===== config.mk =====
export PLATFORM = asap7
export DESIGN_NAME = led_blink_pwm
export DESIGN_NICKNAME = d
export VERILOG_FILES = /design/src/rtl/led_blink_pwm.sv
export SDC_FILE = /design/constraint.sdc
export NUM_CORES = 1
export LEC_CHECK = 0
export BUFFER_PORTS_ARGS = -buffer_cell BUFx2_ASAP7_75t_R
export CAP_MARGIN = 25
export CORE_ASPECT_RATIO = 1.75
export CORE_MARGIN = 1.5
export CORE_UTILIZATION = 57
export CORNER = BC
export DETAILED_ROUTE_END_ITERATION = 6
export GPL_ROUTABILITY_DRIVEN = 0
export PLACE_DENSITY = 0.81
export REMOVE_ABC_BUFFERS = 1
export SLEW_MARGIN = 0
export SYNTH_ARGS = -nofsm -noshare
export SYNTH_HDL_FRONTEND = slang
export SYNTH_SLANG_ARGS = --single-unit

===== constraint.sdc =====
# times in ps, capacitances in fF
create_clock -name clk -period 340 [get_ports clk]
set_input_delay 34 -clock clk [delete_from_list [all_inputs] [get_ports clk]]
set_output_delay 34 -clock clk [all_outputs]
set_load 5 [all_outputs]

===== src/rtl/led_blink_pwm.sv =====
// led_blink_pwm
//
// Programmable-period blink counter with per-channel LED drive. A main counter
// runs 0..period_r and raises tick on its terminal count. Each LED channel
// either shows a binary-divided toggle of that tick (blink mode) or a duty
// compare against a free-running PWM counter (PWM mode).
//
// Ports:
//   clk     board clock, all state updates on its rising edge
//   reset   synchronous active-high reset, priority over load and en
//   en      count enable; counters hold and tick is 0 while low
//   load    one-cycle strobe capturing period, mode and duty
//   period  terminal count, counter runs 0..period (period+1 states)
//   mode    per channel: 0 = blink, 1 = PWM
//   duty    per-channel duty, channel i uses [i*PWM_BITS +: PWM_BITS]
//   count   registered main counter value
//   tick    wrap indicator, en & (count >= period_r)
//   led     registered LED drive
module led_blink_pwm #(
  parameter int WIDTH    = 24,
  parameter int CHANNELS = 4,
  parameter int PWM_BITS = 8
) (
  input  logic                         clk,
  input  logic                         reset,
  input  logic                         en,
  input  logic                         load,
  input  logic [WIDTH-1:0]             period,
  input  logic [CHANNELS-1:0]          mode,
  input  logic [CHANNELS*PWM_BITS-1:0] duty,
  output logic [WIDTH-1:0]             count,
  output logic                         tick,
  output logic [CHANNELS-1:0]          led
);

  logic [WIDTH-1:0]             count_r;
  logic [WIDTH-1:0]             period_r;
  logic [CHANNELS-1:0]          mode_r;
  logic [CHANNELS*PWM_BITS-1:0] duty_r;
  logic [CHANNELS-1:0]          tick_cnt;
  logic [CHANNELS-1:0]          blink_q;
  logic [CHANNELS-1:0]          blink_next;
  logic [PWM_BITS-1:0]          pwm_cnt;
  logic [CHANNELS-1:0]          led_r;
  logic [CHANNELS-1:0]          led_next;
  logic                         carry;

  // Using >= rather than == means a period shrunk below the current count
  // still wraps on the next enabled cycle instead of running to 2^WIDTH.
  assign tick  = en & (count_r >= period_r);
  assign count = count_r;
  assign led   = led_r;

  // Channel i toggles when tick fires with the low i bits of tick_cnt all
  // ones. The LED takes the post-toggle blink value so there is no extra
  // latency; PWM channels compare the current pwm_cnt, landing one cycle later.
  always_comb begin
    blink_next = blink_q;
    led_next   = '0;
    carry      = 1'b0;
    for (int i = 0; i < CHANNELS; i++) begin
      carry = tick;
      for (int j = 0; j < i; j++) begin
        carry = carry & tick_cnt[j];
      end
      if (carry) begin
        blink_next[i] = ~blink_q[i];
      end
      led_next[i] = mode_r[i] ? (pwm_cnt < duty_r[i*PWM_BITS +: PWM_BITS])
                              : blink_next[i];
    end
  end

  // All state. The count update on a load edge still uses the old period_r,
  // since the comparison reads the register before it is overwritten.
  always_ff @(posedge clk) begin
    if (reset) begin
      count_r  <= '0;
      period_r <= '1;
      mode_r   <= '0;
      duty_r   <= '0;
      tick_cnt <= '0;
      blink_q  <= '0;
      pwm_cnt  <= '0;
      led_r    <= '0;
    end else begin
      if (en) begin
        count_r <= tick ? '0 : count_r + WIDTH'(1);
        pwm_cnt <= pwm_cnt + PWM_BITS'(1);
      end
      if (tick) begin
        tick_cnt <= tick_cnt + CHANNELS'(1);
      end
      blink_q <= blink_next;
      led_r   <= led_next;
      if (load) begin
        period_r <= period;
        mode_r   <= mode;
        duty_r   <= duty;
      end
    end
  end

endmodule

Word-level counts from Yosys, hierarchy flattened
Index checks and enable logic that the tools add are counted.
Storage, ports and cells
  register bits: 104
  bits of input ports: 64
Cells by class
  $add $sub $neg: 3
  muxes and demuxes: 9
  magnitude comparators: 5
  bitwise logic cells: 8
Operators by type and width (number)
  $lt A8 B8 Y1: 4
  $add A24 B1 Y24 const B: 1
  $ge A24 B24 Y1: 1
  $mux W24: 1
  $add A8 B1 Y8 const B: 1
  $mux W1: 8
  $add A4 B1 Y4 const B: 1
  $and A1 B1 Y1: 4
  $not A1 Y1: 4

Longest topological paths before layout
Gate-level depths: netlist of the first run.
  depth in word-level cells: 7
  mapped depth: 10
  mapped depth without buffers: 8

Worst setup path after synthesis of the first run
OpenSTA, ideal clock, no wires.
  path type: register to register
  from: register count_r[3] (netlist: count[3])
  to: register count_r[23] (netlist: count[23])
  data required time: 325.1 ps
  clock period less this slack: 279.5 ps
  path buffers: 1
  cell stages (with the launch flop): 9
  arrival: 264.6 ps
  setup slack: 60.5 ps
  path through: DFFHQNx1 -> OR5x1 -> OR4x1 -> BUFx3 -> OR4x1 -> OR5x1 -> OR3x1 -> XNOR2x1 -> AND2x4
Between the ends
  longest elaborated chain between the ends: 3
  elaborated cells on any way between the ends: 4
Ends and longest elaborated chain
  from (decl): RTL line 36  | logic [WIDTH-1:0] count_r;
  from (signal assigned): RTL line 88  | count_r <= tick ? '0 : count_r + WIDTH'(1);
  $ge A24 B24 Y1: RTL line 50  | assign tick = en & (count_r >= period_r);
  $and A1 B1 Y1: RTL line 50
  $mux W24 *: RTL line 88
Every way passes the cells marked *; elsewhere a longest branch is shown, timed or not.
A chain may end at the register's enable or synchronous reset.

Worst setup path after layout of the first run
  from: register count_r[22] (netlist: count[22])
  to: output tick
Between the ends
  longest elaborated chain between the ends: 2
Ends and longest elaborated chain
  $ge A24 B24 Y1: RTL line 50
  $and A1 B1 Y1: RTL line 50
  to (decl): RTL line 32  | output logic tick,
Every way passes these cells.

==> flow_summary.yaml, run 1 <==
run:
  max_cap_viol_count: 0
clocking:
  cts_tree: "done"
  clk_pin_slew_worst_paths_ps: 23
  hold_buffers: 2
  cts.path.max_buffers: 2
  cts_sinks: 103
  clock_latency_ps: 50
  ctsRootBufferMaster: "BUFx4"
  postCtsSetupBuffers: 0
  ctsResizeCount: 0
  htreeDepth: 3
  numCtsBuffers: 9
placed_design:
  dp_hpwl_mm: 1.12
  place_ws_ps: 34.3
  place.port_buffers: 92
critical_path:
  cp_slowest_cell: "DFFHQNx1"
  critPathLaunchType: "flip-flop"
  r2r-start: "count[3]"
  r2r-end: "count[23]"
  crit_end: "tick"
  cpPeakStageDelay_ps: 50
  startpoint: "count[22]"
  endpoint_kind: "primary output"
  worstSetupPathType: "reg -> out"
  r2r.worst_path.cells: 7
  worst_ep_arrival_time_ps: 271
  r2r_slack_ps: 46
  crit_path_max_fanout: 4
  path_cells: "XNOR2x2 -> AND4x1 -> AND5x1 -> INVx1 -> OA221x2 -> AOI21x1 -> BUFx2"
  crit_required_ps: 306
pwr:
  power_leakage_uw: 0.0562
  power.internal_uw: 765
  switching_share: 0.236
  powerDensity_mw_per_mm2: 11400
  clock_power_share: 0.374
  ir_drop_v: 0.00450
  pwr-share-comb: 0.131
  seqPwrFrac: 0.495
  switchingPower_uw: 237
cells_and_area:
  antenna_cells: 0
  nets: 726
  fillers: 718
  syn_to_final_growth_pct: 17.8
  drive_gt1_frac: 0.453
sta:
  final_hold_viol_count: 0
  holdWs_ps: 1.90
  fmax_mhz: 3280
  finalSetupViolCount: 0
  fin_skew_ps: 4.00
  rsz0062_at_grt: "false"
  period_needed_ps: 305
  max-slew-margin-rel: 0.620
  tightest_slew_ps: 122
  post-route-period-util: 0.898
  maxSlewViolCount: 0
  setup_ws_ps: 34.7
routing:
  dr.pass1.iters: 4
  routed_wl_mm: 1.41
  viasPerCell: 6.63
  vias: 5151
  wl_m3_um: 814
  ant_nets: 0
  routed-wl-m4_um: 81
  drc: 0
  wl_m2_um: 449
  avgRoutedWirePerCell_um: 1.82
  drtIter0Drc: 127
synth:
  synth_top_cells_by_area: "DFFHQNx1 (40%), NAND2x1 (9.4%), OA211x2 (6.4%)"
  synthCells: 554
  syn_area_um2: 74.4
  async_flop_share: 0
  synth_commonest_cells: "DFFHQNx1 (103), NAND2x1 (80), INVx1 (52), OA211x2 (41), OR2x2 (39)"
  synth_largest_type_area_fraction: 0.404
  yosys.area.top_type: "DFFHQNx1"
  ys_seq_elements: 103
  synth.most_common_cell: "DFFHQNx1"
  seq_area_frac_synth: 0.404
  ys.flop_type: "DFFHQNx1"
  syn_avg_cell_area_um2: 0.134
  yosysWarnings: 1
  synth_cell_types: 36
grt:
  grt_pass1_wl_mm: 2.30
  grtUsageTotal: 0.0831
  grt_pass1_vias: 5148
  grt-ovfl-total: 0
  grt_max_degree: 48
die:
  num_io_pins: 93
  start_util: 0.583
  rows: 55
  core_um2: 128
  dieArea_um2: 211
  die_w_um: 11.6
  die_h_um: 18.1
run_status:
  status: "finished clean"
worst_hold_path:
  min_path_type: "in -> reg"
power by group through the flow:
stage,registers (uW),clock network (uW),logic [uW]
floorplan,511,0,105
CTS,496,379,126
detailed placement,514,0,125
finish,496,375,131
global placement,513,0,123
global route,498,390,137
per-stage QoR:
step | cell area, um2 | TNS [ps] | std cells | utilization | total power (uW)
after detailed placement | 82.9 | 0 | 735 | 0.650 | 639
final | 87.6 | 0 | 777 | 0.687 | 1000
after floorplan | 72.4 | -1879 | 527 | - | 616
after CTS | 85.8 | 0 | 753 | 0.673 | 1000
after global routing | 87.6 | 0 | 777 | 0.687 | 1020
after global placement | 82.9 | 0 | 735 | 0.650 | 636
area by class of cell:
| type | instances | area [um2] | share of cell area |
|---|---|---|---|
| clock buffer | 14 | 2.58 | 0.0295 |
| clock inverter | 2 | 0.219 | 0.00250 |
| inverter | 53 | 2.38 | 0.0271 |
| multi-input combinational | 371 | 40.0 | 0.457 |
| sequential | 103 | 30.0 | 0.343 |
| tap | 110 | 3.21 | 0.0366 |
| timing repair buffer | 124 | 9.19 | 0.105 |
worst max-delay path: cells and delay by family (launching register included):
family	cells	cell delay, ps
simple gates	2	62
flops	1	50
compound gates	2	49
buf+inv	2	33
xor+xnor	1	26
cells by family after synthesis:
family | synth area share
flops | 0.404
buf+inv | 0.0582
fa+ha+maj | 0.0176
compound gates | 0.211
simple gates | 0.237
xor+xnor | 0.0714
layer usage:
| layer | vias to the layer above | track usage | share of wire |
|---|---|---|---|
| M1 | 2120 | - | - |
| M2 | 2737 | 0.141 | 0.32 |
| M3 | 231 | 0.203 | 0.58 |
| M4 | 63 | 0.0243 | 0.057 |
| M5 | 0 | 0.0306 | 0.047 |
| M6 | 0 | 0 | 0 |
| M7 | - | 0 | 0 |
state kept, by name, summed over array words and instances (netlist names):
signal    count
pwm_cnt       8
mode_r        4
blink_q       4
count        24
tick_cnt      3
duty_r       32
led           4
period_r     24
cells in the final DEF (no fill, tap or decap), types with 4 or more instances in the layout:
master    Yosys  routed
AO21x1       35      35
OAI21x1      10      10
MAJx2        10      10
BUFx2        26     118
OR4x1         8       8
AND2x2       17      17
OAI22x1       4       4
OR5x1         5       5
OA222x2       4       4
XNOR2x2      27      27
BUFx3         1       5
AND3x1       24      24
OA211x2      41      41
XOR2x2        5       5
BUFx4         0       9
AOI21x1       4       4
OR3x1        12      12
NAND2x1      80      80
OR2x2        39      39
AO22x1        7       7
INVx1        52      51
DFFHQNx1    103     103
OA21x2        7       7
NOR2x1        6       6
how the worst min path moves through the flow:
| stage | from | endpoint | cells after the start |
|---|---|---|---|
| after floorplan | reset | blink_q[1] | 1 |
| after CTS | duty[13] | duty_r[13] | 2 |
| final | duty[1] | duty_r[1] | 2 |
| after global routing | duty[1] | duty_r[1] | 2 |
| after global placement | period_r[0] | period_r[0] | 2 |
| after detailed placement | mode_r[1] | led[1] | 1 |
Note: power is estimated with default switching activity, not from simulation.
==> run 2, diff against run 1 <==
==> constraint.sdc (replaced) <==
# times in ps, capacitances in fF
create_clock -name clk -period 340 [get_ports clk]
set_input_delay 68 -clock clk [delete_from_list [all_inputs] [get_ports clk]]
set_output_delay 68 -clock clk [all_outputs]
set_load 5 [all_outputs]
==> flow_summary.yaml, run 2 (same netlist as run 1, synthesis figures left out) <==
run_status:
  status: "finished clean"
routing:
  avgRoutedWirePerCell_um: 1.83
  routed_wl_mm: 1.39
  drc: 0
  dr.pass1.iters: 4
  viasPerCell: 6.59
  vias: 5018
  drtIter0Drc: 111
  ant_nets: 0
worst_hold_path:
  hold-path-cell-count: 2
  hold_start: "duty[25]"
  min_path_type: "in -> reg"
  hold_end: "duty_r[25]"
die:
  dieArea_um2: 211
  core_um2: 128
  die_h_um: 18.1
  start_util: 0.583
  rows: 55
  die_w_um: 11.6
  num_io_pins: 93
critical_path:
  endpoint_kind: "primary output"
  r2r-start: "period_r[23]"
  critPathLaunchType: "flip-flop"
  startpoint: "period_r[23]"
  crit_path_max_fanout: 4
  r2r.worst_path.cells: 9
  crit_required_ps: 272
  worst_ep_arrival_time_ps: 263
  r2r_slack_ps: 41
  worstSetupPathType: "reg -> out"
  r2r-end: "count[15]"
cells_and_area:
  final_cell_mix: "DFFHQNx1 (102), BUFx2 (92), NAND2x1 (80)"
  largest_reg_flops: 32
  syn_to_final_growth_pct: 15.6
  antenna_cells: 0
  nets: 710
  regMostFlops: "duty_r"
  fin_area_um2: 85.9
  layout_commonest_cell: "DFFHQNx1"
  drive_gt1_frac: 0.441
clocking:
  numCtsBuffers: 9
  cts.path.max_buffers: 2
  hold_buffers: 0
  clk_pin_slew_worst_paths_ps: 26
  htreeDepth: 3
  clock_latency_ps: 51
  ctsRootBufferMaster: "BUFx4"
  cts_sinks: 103
  cts_tree: "done"
sta:
  fin_skew_ps: 5.49
  post-route-period-util: 0.973
  maxSlewViolCount: 0
  fmax_mhz: 3020
  final_hold_viol_count: 0
  tightest_slew_ps: 127
  finalSetupViolCount: 0
  max-slew-margin-rel: 0.602
  holdWs_ps: 34.1
  rsz0062_at_grt: "false"
  period_needed_ps: 331
  setup_ws_ps: 9.22
placed_design:
  dp_hpwl_mm: 1.11
  placed_cell_area_um2: 83.1
  place.port_buffers: 92
  place_ws_ps: 25.3
pwr:
  ir_drop_v: 0.00350
  powerDensity_mw_per_mm2: 10200
  finalPower_uw: 878
  power_leakage_uw: 0.0552
grt:
  grtUsageTotal: 0.0809
  grt-ovfl-total: 0
  grt_pass1_wl_mm: 2.25
  grt_pass1_vias: 5037
  grt_max_degree: 44
run:
  max_cap_viol_count: 0
[run 2: cell types whose count changed in the layout (fill, tap and decap cells not counted), moves of 2 or more]
cell,delta
BUFx2,-26
BUFx3,+10
BUFx24,-3
CKINVDCx6p67,+2
INVx5,+2
[run 2: how the worst max path moves through the flow]
stage | end | cells after the start
floorplan | period_r[0] | 3
CTS | tick | 7
finish | tick | 7
global route | tick | 7
global placement | count[23] | 9
detailed placement | count[23] | 9
[run 2: metal layers]
| layer | track usage | wire length [um] | up-vias |
|---|---|---|---|
| M1 | - | - | 2087 |
| M2 | 0.140 | 459 | 2683 |
| M3 | 0.192 | 775 | 192 |
| M4 | 0.0247 | 76 | 56 |
| M5 | 0.0316 | 79 | 0 |
| M6 | 0 | 0 | 0 |
| M7 | 0 | 0 | - |
[run 2: timing repair]
| item | 4_1_cts | 5_1_grt |
|---|---|---|
| resized for setup | 1 | 1 |
| setup buffers | 4 | 4 |
| setup endpoints to repair | 1 | 1 |
| endpoints found under the hold margin | 0 | 0 |
| pin swaps | 0 | 1 |
[run 2: worst max-delay path, stage by stage (launching register included)]
cell and delay (ps):
DFFHQNx1 47, XNOR2x2 25, AND4x1 30, AND5x1 33, INVx1 9, OA221x2 31
AOI21x1 16, BUFx3 21
[run 2: power by group]
group | internal (uW) | switching, uW | total, uW | leakage, uW
clock network | 84.3 | 172 | 256 | 0.00125
registers | 474 | 21.4 | 496 | 0.0161
logic | 74.2 | 51.6 | 126 | 0.0378
[run 2: layout make-up]
cell class              instances  area, um2
clock buffers                  10      0.991
clock inverters                 6       1.08
fillers                       725       41.6
inverters                      53       2.38
multi-input cells             371       40.0
flip-flops and latches        103       30.0
well taps                     110       3.21
repair buffers                108       8.24
[run 2: through the flow]
stage | utilization | instances | setup TNS (ps)
2_1_floorplan | - | 527 | -3919
3_3_place_gp | 0.652 | 737 | 0
3_5_place_dp | 0.652 | 737 | 0
4_1_cts | 0.671 | 757 | 0
5_1_grt | 0.674 | 761 | 0
6_report | 0.674 | 761 | 0
==> run 3, diff against run 2 <==
--- a/config.mk
+++ b/config.mk
@@ -11,10 +11,12 @@
 export CORE_MARGIN = 1.5
 export CORE_UTILIZATION = 57
 export CORNER = BC
+export CTS_CLUSTER_SIZE = 40
 export DETAILED_ROUTE_END_ITERATION = 6
 export GPL_ROUTABILITY_DRIVEN = 0
 export PLACE_DENSITY = 0.81
 export REMOVE_ABC_BUFFERS = 1
+export SETUP_SLACK_MARGIN = 10.0
 export SLEW_MARGIN = 0
 export SYNTH_ARGS = -nofsm -noshare
 export SYNTH_HDL_FRONTEND = slang
==> flow_summary.yaml, run 3 (same netlist as run 1, synthesis figures left out) <==
routing:
  avgRoutedWirePerCell_um: 1.83
  drtIter0Drc: 124
  wl_m2_um: 464
  dr.pass1.iters: 4
  ant_nets: 0
  routed-wl-m4_um: 75
  drc: 0
  viasPerCell: 6.63
  routed_wl_mm: 1.39
  wl_m3_um: 769
  vias: 5042
critical_path:
  path_cells: "INVx1 -> OA222x2 -> AO22x1 -> AOI221x1 -> OA221x2 -> AOI21x1 -> BUFx3"
  crit_path_max_fanout: 5
  cp_slowest_cell: "DFFHQNx1"
  cp.buffers_inverters: 2
  path_delay_family: "compound AO/OA/AOI/OAI gates"
  cpPeakStageDelay_ps: 49
  crit_required_ps: 272
  worstSetupPathType: "reg -> out"
  endpoint_kind: "primary output"
  worst_ep_arrival_time_ps: 254
  critPathLaunchType: "flip-flop"
grt:
  grt_pass1_wl_mm: 2.25
  grtUsageTotal: 0.0812
  grt_pass1_vias: 5054
  grt-ovfl-total: 0
  grt_max_degree: 44
die:
  rows: 55
  die_w_um: 11.6
  die_h_um: 18.1
  dieArea_um2: 211
  num_io_pins: 93
  start_util: 0.583
  core_um2: 128
clocking:
  htreeDepth: 3
  cts_sinks: 103
  hold_buffers: 0
  clk_pin_slew_worst_paths_ps: 26
  ctsRootBufferMaster: "BUFx4"
  cts.path.max_buffers: 2
  clock_latency_ps: 51
  cts_tree: "done"
  numCtsBuffers: 9
cells_and_area:
  regMostFlops: "duty_r"
  final_cell_mix: "DFFHQNx1 (102), BUFx2 (92), NAND2x1 (80)"
  nets: 709
  syn_to_final_growth_pct: 15.7
  largest_reg_flops: 32
  antenna_cells: 0
  layout_commonest_cell: "DFFHQNx1"
  drive_gt1_frac: 0.443
run:
  max_cap_viol_count: 0
sta:
  rsz0062_at_grt: "false"
  fmax_mhz: 3110
  final_hold_viol_count: 0
  finalSetupViolCount: 0
  holdWs_ps: 34.3
  fin_skew_ps: 5.41
  max-slew-margin-rel: 0.607
  period_needed_ps: 322
  tightest_slew_ps: 126
  maxSlewViolCount: 0
  post-route-period-util: 0.946
pwr:
  powerDensity_mw_per_mm2: 10200
  switching_share: 0.279
  switchingPower_uw: 245
  seqPwrFrac: 0.565
  clock_power_share: 0.292
  power.internal_uw: 633
  ir_drop_v: 0.00349
  finalPower_uw: 878
  power_leakage_uw: 0.0551
  pwr-share-comb: 0.144
placed_design:
  place.port_buffers: 92
  dp_hpwl_mm: 1.11
worst_hold_path:
  min_path_type: "in -> reg"
run_status:
  status: "finished clean"
[run 3: per-stage QoR]
step | area, um2 | instances | setup WS (ps) | setup TNS (ps) | util
after floorplan | 72.4 | 527 | -73.2 | -3919 | -
after global placement | 83.1 | 737 | 27.8 | 0 | 0.652
after detailed placement | 83.1 | 737 | 25.3 | 0 | 0.652
after CTS | 85.8 | 760 | 13.7 | 0 | 0.673
after global routing | 86.0 | 760 | 10.3 | 0 | 0.675
final | 86.0 | 760 | 18.4 | 0 | 0.675
[run 3: per-layer routing]
layer  vias to the layer above  part of all wire  GRT usage
M7                           -                 0          0
M6                           0                 0          0
M5                           0             0.058     0.0316
M4                          60             0.054     0.0248
M3                         219              0.55      0.193
M2                        2677              0.33      0.141
M1                        2086                 -          -
[run 3: worst register-to-register path: stages, from the launching register on]
cell and delay, ps:
DFFHQNx1 49, INVx1 20, OA222x2 28, AO22x1 18, AOI221x1 19, OA221x2 37, AOI21x1 14, BUFx3 17
NOR2x1 49, AND2x2 40
[run 3: final timing paths]
kind / start / endpoint / slack, ps / cells after the start
hold reg to reg: period_r[0] / period_r[0] / 48 / 2
hold / removal: duty[18] / duty_r[18] / 34 / 2
setup / recovery: count[9] / tick / 18 / 7
setup reg to reg: count[9] / count[15] / 50 / 9
[run 3: final cells by class]
class | instances | area [um2]
fill | 716 | 41.5
multi-input combinational | 371 | 40.2
sequential | 103 | 30.0
timing repair buffer | 107 | 8.15
tap | 110 | 3.21
inverter | 53 | 2.38
clock inverter | 6 | 1.08
clock buffer | 10 | 0.991
[run 3: power by group through the flow]
stage / combinational (uW) / sequential, uW / clock, uW
floorplan: 105 / 511 / 0
global placement: 123 / 513 / 0
detailed placement: 125 / 514 / 0
CTS: 127 / 496 / 257
global route: 132 / 497 / 269
finish: 126 / 496 / 256
[run 3: repair_timing]
action | in CTS | in global routing
pin swaps | 0 | 1
setup buffers | 7 | 0
setup endpoints to repair | 1 | 1
resized for setup | 2 | 2
